File: src/rtl/ncpu32k_ie_lu_pipe.sv
// Pipelined logic/shift execute unit for the integer pipeline.
//
// Executes AND, OR, XOR, LSL, LSR, ASR and ROR on DW-bit operands with a
// two-stage valid/ready pipeline (S1: operands, S2: result).
//
// Ports:
//   clk, rst             clock, synchronous active-high reset
//   flush                synchronous pipeline kill (drops S1 and S2)
//   in_valid/in_ready    issue-side handshake
//   in_operand_1/2       source A (shift data) / source B (low SAW bits = shift amount)
//   in_opc               one-hot opcode: [0]AND [1]OR [2]XOR [3]LSL [4]LSR [5]ASR [6]ROR
//   out_valid/out_ready  writeback-side handshake
//   out_result           operation result (0 for an illegal opcode)
//   out_err              opcode was illegal
//   out_op_shift         result came from a shift or rotate
module ncpu32k_ie_lu_pipe #(
  parameter int unsigned DW         = 32,
  parameter int unsigned SAW        = 5,
  parameter bit          ENABLE_ASR = 1'b1,
  parameter bit          ENABLE_ROR = 1'b1
) (
  input  logic          clk,
  input  logic          rst,
  input  logic          flush,
  input  logic          in_valid,
  output logic          in_ready,
  input  logic [DW-1:0] in_operand_1,
  input  logic [DW-1:0] in_operand_2,
  input  logic [6:0]    in_opc,
  output logic          out_valid,
  input  logic          out_ready,
  output logic [DW-1:0] out_result,
  output logic          out_err,
  output logic          out_op_shift
);

  // Stage 1 registers
  logic          s1_valid;
  logic [DW-1:0] s1_a;
  logic [DW-1:0] s1_b;
  logic [6:0]    s1_opc;

  // Stage 2 registers
  logic          s2_valid;
  logic [DW-1:0] s2_result;
  logic          s2_err;
  logic          s2_op_shift;

  logic s2_adv;
  logic accept;

  assign s2_adv   = s1_valid & (~s2_valid | out_ready);
  assign in_ready = ~rst & (~s1_valid | s2_adv);
  assign accept   = in_valid & in_ready & ~flush;

  // Compute between S1 and S2
  logic [SAW-1:0] sh;
  logic [DW-1:0]  a_rev;
  logic [DW-1:0]  sh_data;
  logic [DW-1:0]  sh_fill;
  logic [DW-1:0]  sh_out;
  logic [DW-1:0]  sh_out_rev;
  logic           legal;
  logic [DW-1:0]  res;

  always_comb begin
    sh = s1_b[SAW-1:0];
    a_rev = '0;
    for (int i = 0; i < int'(DW); i++) begin
      a_rev[i] = s1_a[int'(DW) - 1 - i];
    end

    // One right barrel shifter over a {fill, data} window serves every shift:
    // LSL shifts the bit-reversed operand right and reverses the result back,
    // ASR fills with sign bits, ROR fills with the operand itself.
    sh_data = s1_opc[3] ? a_rev : s1_a;
    sh_fill = '0;
    if (s1_opc[5] && ENABLE_ASR) sh_fill = {DW{s1_a[DW-1]}};
    if (s1_opc[6]) sh_fill = s1_a;
    sh_out = DW'({sh_fill, sh_data} >> sh);

    sh_out_rev = '0;
    for (int i = 0; i < int'(DW); i++) begin
      sh_out_rev[i] = sh_out[int'(DW) - 1 - i];
    end

    legal = $onehot(s1_opc) && !(s1_opc[6] && !ENABLE_ROR);

    res = '0;
    if (legal) begin
      unique case (s1_opc)
        7'b0000001: res = s1_a & s1_b;
        7'b0000010: res = s1_a | s1_b;
        7'b0000100: res = s1_a ^ s1_b;
        7'b0001000: res = sh_out_rev;
        7'b0010000: res = sh_out;
        7'b0100000: res = sh_out;
        7'b1000000: res = sh_out;
        default:    res = '0;
      endcase
    end
  end

  always_ff @(posedge clk) begin
    if (rst) begin
      s1_valid    <= 1'b0;
      s1_a        <= '0;
      s1_b        <= '0;
      s1_opc      <= '0;
      s2_valid    <= 1'b0;
      s2_result   <= '0;
      s2_err      <= 1'b0;
      s2_op_shift <= 1'b0;
    end else if (flush) begin
      // Data registers are left as they are; only the valid bits die.
      s1_valid <= 1'b0;
      s2_valid <= 1'b0;
    end else begin
      if (accept) begin
        s1_valid <= 1'b1;
        s1_a     <= in_operand_1;
        s1_b     <= in_operand_2;
        s1_opc   <= in_opc;
      end else if (s2_adv) begin
        s1_valid <= 1'b0;
      end

      if (s2_adv) begin
        s2_valid    <= 1'b1;
        s2_result   <= res;
        s2_err      <= ~legal;
        s2_op_shift <= legal & (|s1_opc[6:3]);
      end else if (out_ready) begin
        s2_valid <= 1'b0;
      end
    end
  end

  assign out_valid    = s2_valid;
  assign out_result   = s2_result;
  assign out_err      = s2_err;
  assign out_op_shift = s2_op_shift;

endmodule

File: config.mk
export PLATFORM = asap7
export DESIGN_NAME = ncpu32k_ie_lu_pipe
export DESIGN_NICKNAME = d
export VERILOG_FILES = /design/src/rtl/ncpu32k_ie_lu_pipe.sv
export SDC_FILE = /design/constraint.sdc
export NUM_CORES = 1
export LEC_CHECK = 0
export BUFFER_PORTS_ARGS = -buffer_cell BUFx2_ASAP7_75t_R
export CAP_MARGIN = 20
export CELL_PAD_IN_SITES_DETAIL_PLACEMENT = 1
export CELL_PAD_IN_SITES_GLOBAL_PLACEMENT = 1
export CORE_UTILIZATION = 30
export CORNER = TC
export DETAILED_ROUTE_END_ITERATION = 10
export GPL_TIMING_DRIVEN = 0
export PLACE_DENSITY = 0.56
export SLEW_MARGIN = 5
export SYNTH_ARGS = -nofsm -noshare
export SYNTH_HDL_FRONTEND = slang
export SYNTH_SLANG_ARGS = --single-unit
export TNS_END_PERCENT = 100
File: constraint.sdc
# times in ps, capacitances in fF
create_clock -name clk -period 380 [get_ports clk]
set_input_delay 38 -clock clk [delete_from_list [all_inputs] [get_ports clk]]
set_output_delay 38 -clock clk [all_outputs]
set_load 0.5 [all_outputs]
==> flow_metrics.py <==
metrics = {
    "worst_setup_path": {
        "arrival_ps": 468,
        "path_buf_inv": 1,
        "cp.depth": 8,
        "cp-start-kind": "flop",
        "crit_fanout": 9,
        "cpMostUsedCell": "OA211x2",
        "worstPathCellList": "INVx2, AND3x1, AO22x1, OR4x1, OA211x2, AO222x2, AO221x1, OA211x2",
        "critPathRequiredTime_ps": 436,
        "crit_path_top_delay_cell": "DFFHQNx1",
        "path_delay_family": "compound AO/OA/AOI/OAI gates",
        "cpPeakStageDelay_ps": 75,
        "criticalPathCategory": "flop to flop",
        "critPathCaptureType": "flop",
        "rr_worst_depth": 8,
    },
    "placed_design": {
        "dpl_worst_slack_ps": -49.3,
        "gp_congestion": 0.640,
        "dp_cells": 1577,
        "io_buffers": 110,
        "hpwl_mm": 5.24,
    },
    "die": {
        "io_pins": 112,
        "core-area_sq_um": 506,
        "rows": 83,
        "die_x_um": 24.6,
        "die-area_sq_um": 606,
        "initial_core_util": 0.303,
        "die_y_um": 24.6,
    },
    "yosys": {
        "yosysMostFrequentCell": "OA21x2",
        "ys.flop_type": "DFFHQNx1",
        "synth_top_cell_by_area": "DFFHQNx1",
        "syn_area_sq_um": 153,
        "yosys_warnings": 1,
        "synth.avg_cell_area_sq_um": 0.118,
        "seq_area_frac_synth": 0.203,
        "syn_inst": 1301,
        "ys_seq_elements": 107,
        "synthTopCellsByArea": "DFFHQNx1 20%, OA21x2 9.7%, OAI21x1 9.0%, OA211x2 8.1%, AO21x1 5.5%",
        "async_flop_share": 0,
        "synthesis.nets": 1377,
        "synth.top_cell.area_share": 0.203,
        "synthTopCellsByCount": "146 x OA21x2, 119 x OAI21x1, 113 x BUFx2, 107 x DFFHQNx1, 107 x OA211x2",
        "synth_cell_types": 46,
    },
    "clock_network": {
        "clock-root-buffer": "BUFx8",
        "cts-htree-levels": 3,
        "clk_latency_ps": 61,
        "clk_path_buf_depth": 2,
        "cts_num_sinks": 107,
        "clkTransAtPathRegs_ps": 22,
        "cts_tree": "built",
        "cts_made_buffers": 9,
    },
    "global_routing": {
        "grt_max_degree": 20,
        "grt_pass1_wl_mm": 9.07,
        "grt-ovfl-total": 0,
        "grt_pass1_vias": 13100,
        "track_usage": 0.127,
    },
    "timing": {
        "fmax_mhz": 2430,
        "finClkSkew_ps": 5.60,
        "hold_violations": 0,
        "setup_viol": 30,
        "drv_slew": 0,
        "timing.final.ws_setup_ps": -31.8,
        "finalCritPeriodShare": 1.08,
        "period_needed_ps": 412,
        "tns_ps": -562,
        "slew_headroom": 0.678,
        "rsz0062_at_grt": "yes",
        "tightest_slew_ps": 103,
    },
    "pwr": {
        "powerDensity_mw_per_mm2": 7090,
        "p_leak_nw": 171,
        "peakVddDrop_mv": 3.35,
    },
    "detailed_routing": {
        "dr.max_layer_used": "M5",
        "firstDrtPassIters": 4,
        "dr_wl_m4_um": 733,
        "wl_m3_mm": 3.05,
        "viasPerCell": 9.07,
        "drtIter0Drc": 392,
        "routed_wirelength_mm": 6.66,
        "wl_m2_mm": 2.68,
        "postRouteAntennaNets": 0,
        "vias": 15400,
        "drcViolationCount": 0,
        "routedWlPerCell_um": 3.91,
    },
    "finish": {
        "nFillCells": 3106,
        "drive_above_1_share": 0.519,
        "instances_no_fill": 1703,
        "nets": 1608,
        "area_delta_synth_final_pct": 17.9,
        "multi_input_area_sq_um": 108,
        "seqCellArea_sq_um": 31.2,
        "post-route-util": 0.358,
        "n_antenna_cell": 0,
    },
    "job": {
        "max_cap_viol_count": 0,
    },
    "min_path": {
        "whs_path_depth": 3,
        "hold_path.class": "input port to flop",
    },
    "outcome": {
        "status": "complete, but fails checks",
        "violations": "setup timing",
    },
}
[stage by stage]
step / instance area, sq um / hold slack [ps] / power, mW
CTS: 179 / 1.49 / 1.26
global placement: 166 / 58.9 / 0.995
global route: 181 / 4.80 / 1.31
floorplan: 153 / 34.5 / 0.853
detailed placement: 166 / 59.3 / 0.994
finish: 181 / 7.96 / 1.28
[routing by layer]
metal | up-vias | global-route usage
M7 | - | 0
M6 | 0 | 0
M5 | 0 | 0.0251
M2 | 8782 | 0.309
M1 | 5345 | -
M4 | 127 | 0.0384
M3 | 1187 | 0.244
[final cells by class]
cell class                 count  area share
timing repair buffer         221      0.0955
clock inverter                 6     0.00596
buffer                       141      0.0715
tap                          166      0.0268
inverter                      90      0.0226
multi-input combinational    962       0.596
clock buffer                  10     0.00935
sequential                   107       0.173
[timing repair]
action,in CTS,in global routing
endpoints found under the hold margin,71,1
setup buffers,27,8
setup endpoints to repair,34,33
gates resized for setup,57,36
pin swaps,43,22
cloned,2,2
hold buffers,71,1
[power breakdown]
part	total (mW)	leakage (nW)	internal (mW)	switching, mW
clock network	0.230	3.13	0.0967	0.133
logic	0.665	143	0.300	0.365
registers	0.388	24.1	0.360	0.0274
[worst reg2reg max path: stages, from the launching register on]
cell and delay, ps:
DFFHQNx1 75, INVx2 38, AND3x1 49, AO22x1 40, OR4x1 38, OA211x2 44, AO222x2 51, AO221x1 35
OA211x2 37
[worst paths after layout]
kind	from	end	slack (ps)
worst min-delay path	flush	out_valid	8
worst max-delay path	s1_b[2]	out_result[18]	-32
worst min register to register	out_result[30]	out_result[30]	65
worst max register to register	s1_b[2]	out_result[18]	-32
[flip-flops by register name, summed over array words and instances, names as in the netlist]
name	cells
s1_a	32
out_op_shift	1
s1_b	32
out_err	1
s1_valid	1
s1_opc	7
out_result	32
out_valid	1
[cells by family (layout without fill, tap and decap cells)]
family                 Yosys count  after routing  synth area share
AO/OA/AOI/OAI                  663            663             0.519
XOR/XNOR                         2              2           0.00209
flip-flops                     107            107             0.203
AND/OR/NAND/NOR                297            297             0.174
buffers and inverters          232            468             0.102
[layout by cell type (no fill, tap or decap), types with 15 or more instances in the layout]
cell,count
AND2x2,50
AND3x1,20
AO21x1,89
AO221x1,40
AO22x1,19
AO32x1,25
AOI211x1,18
AOI21x1,20
BUFx2,279
BUFx3,47
BUFx6f,15
DFFHQNx1,106
INVx1,82
NAND2x1,68
NOR2x1,24
OA211x2,107
OA21x2,146
OAI21x1,119
OR2x2,22
OR3x1,72
Power figures use the tool's default switching activity.
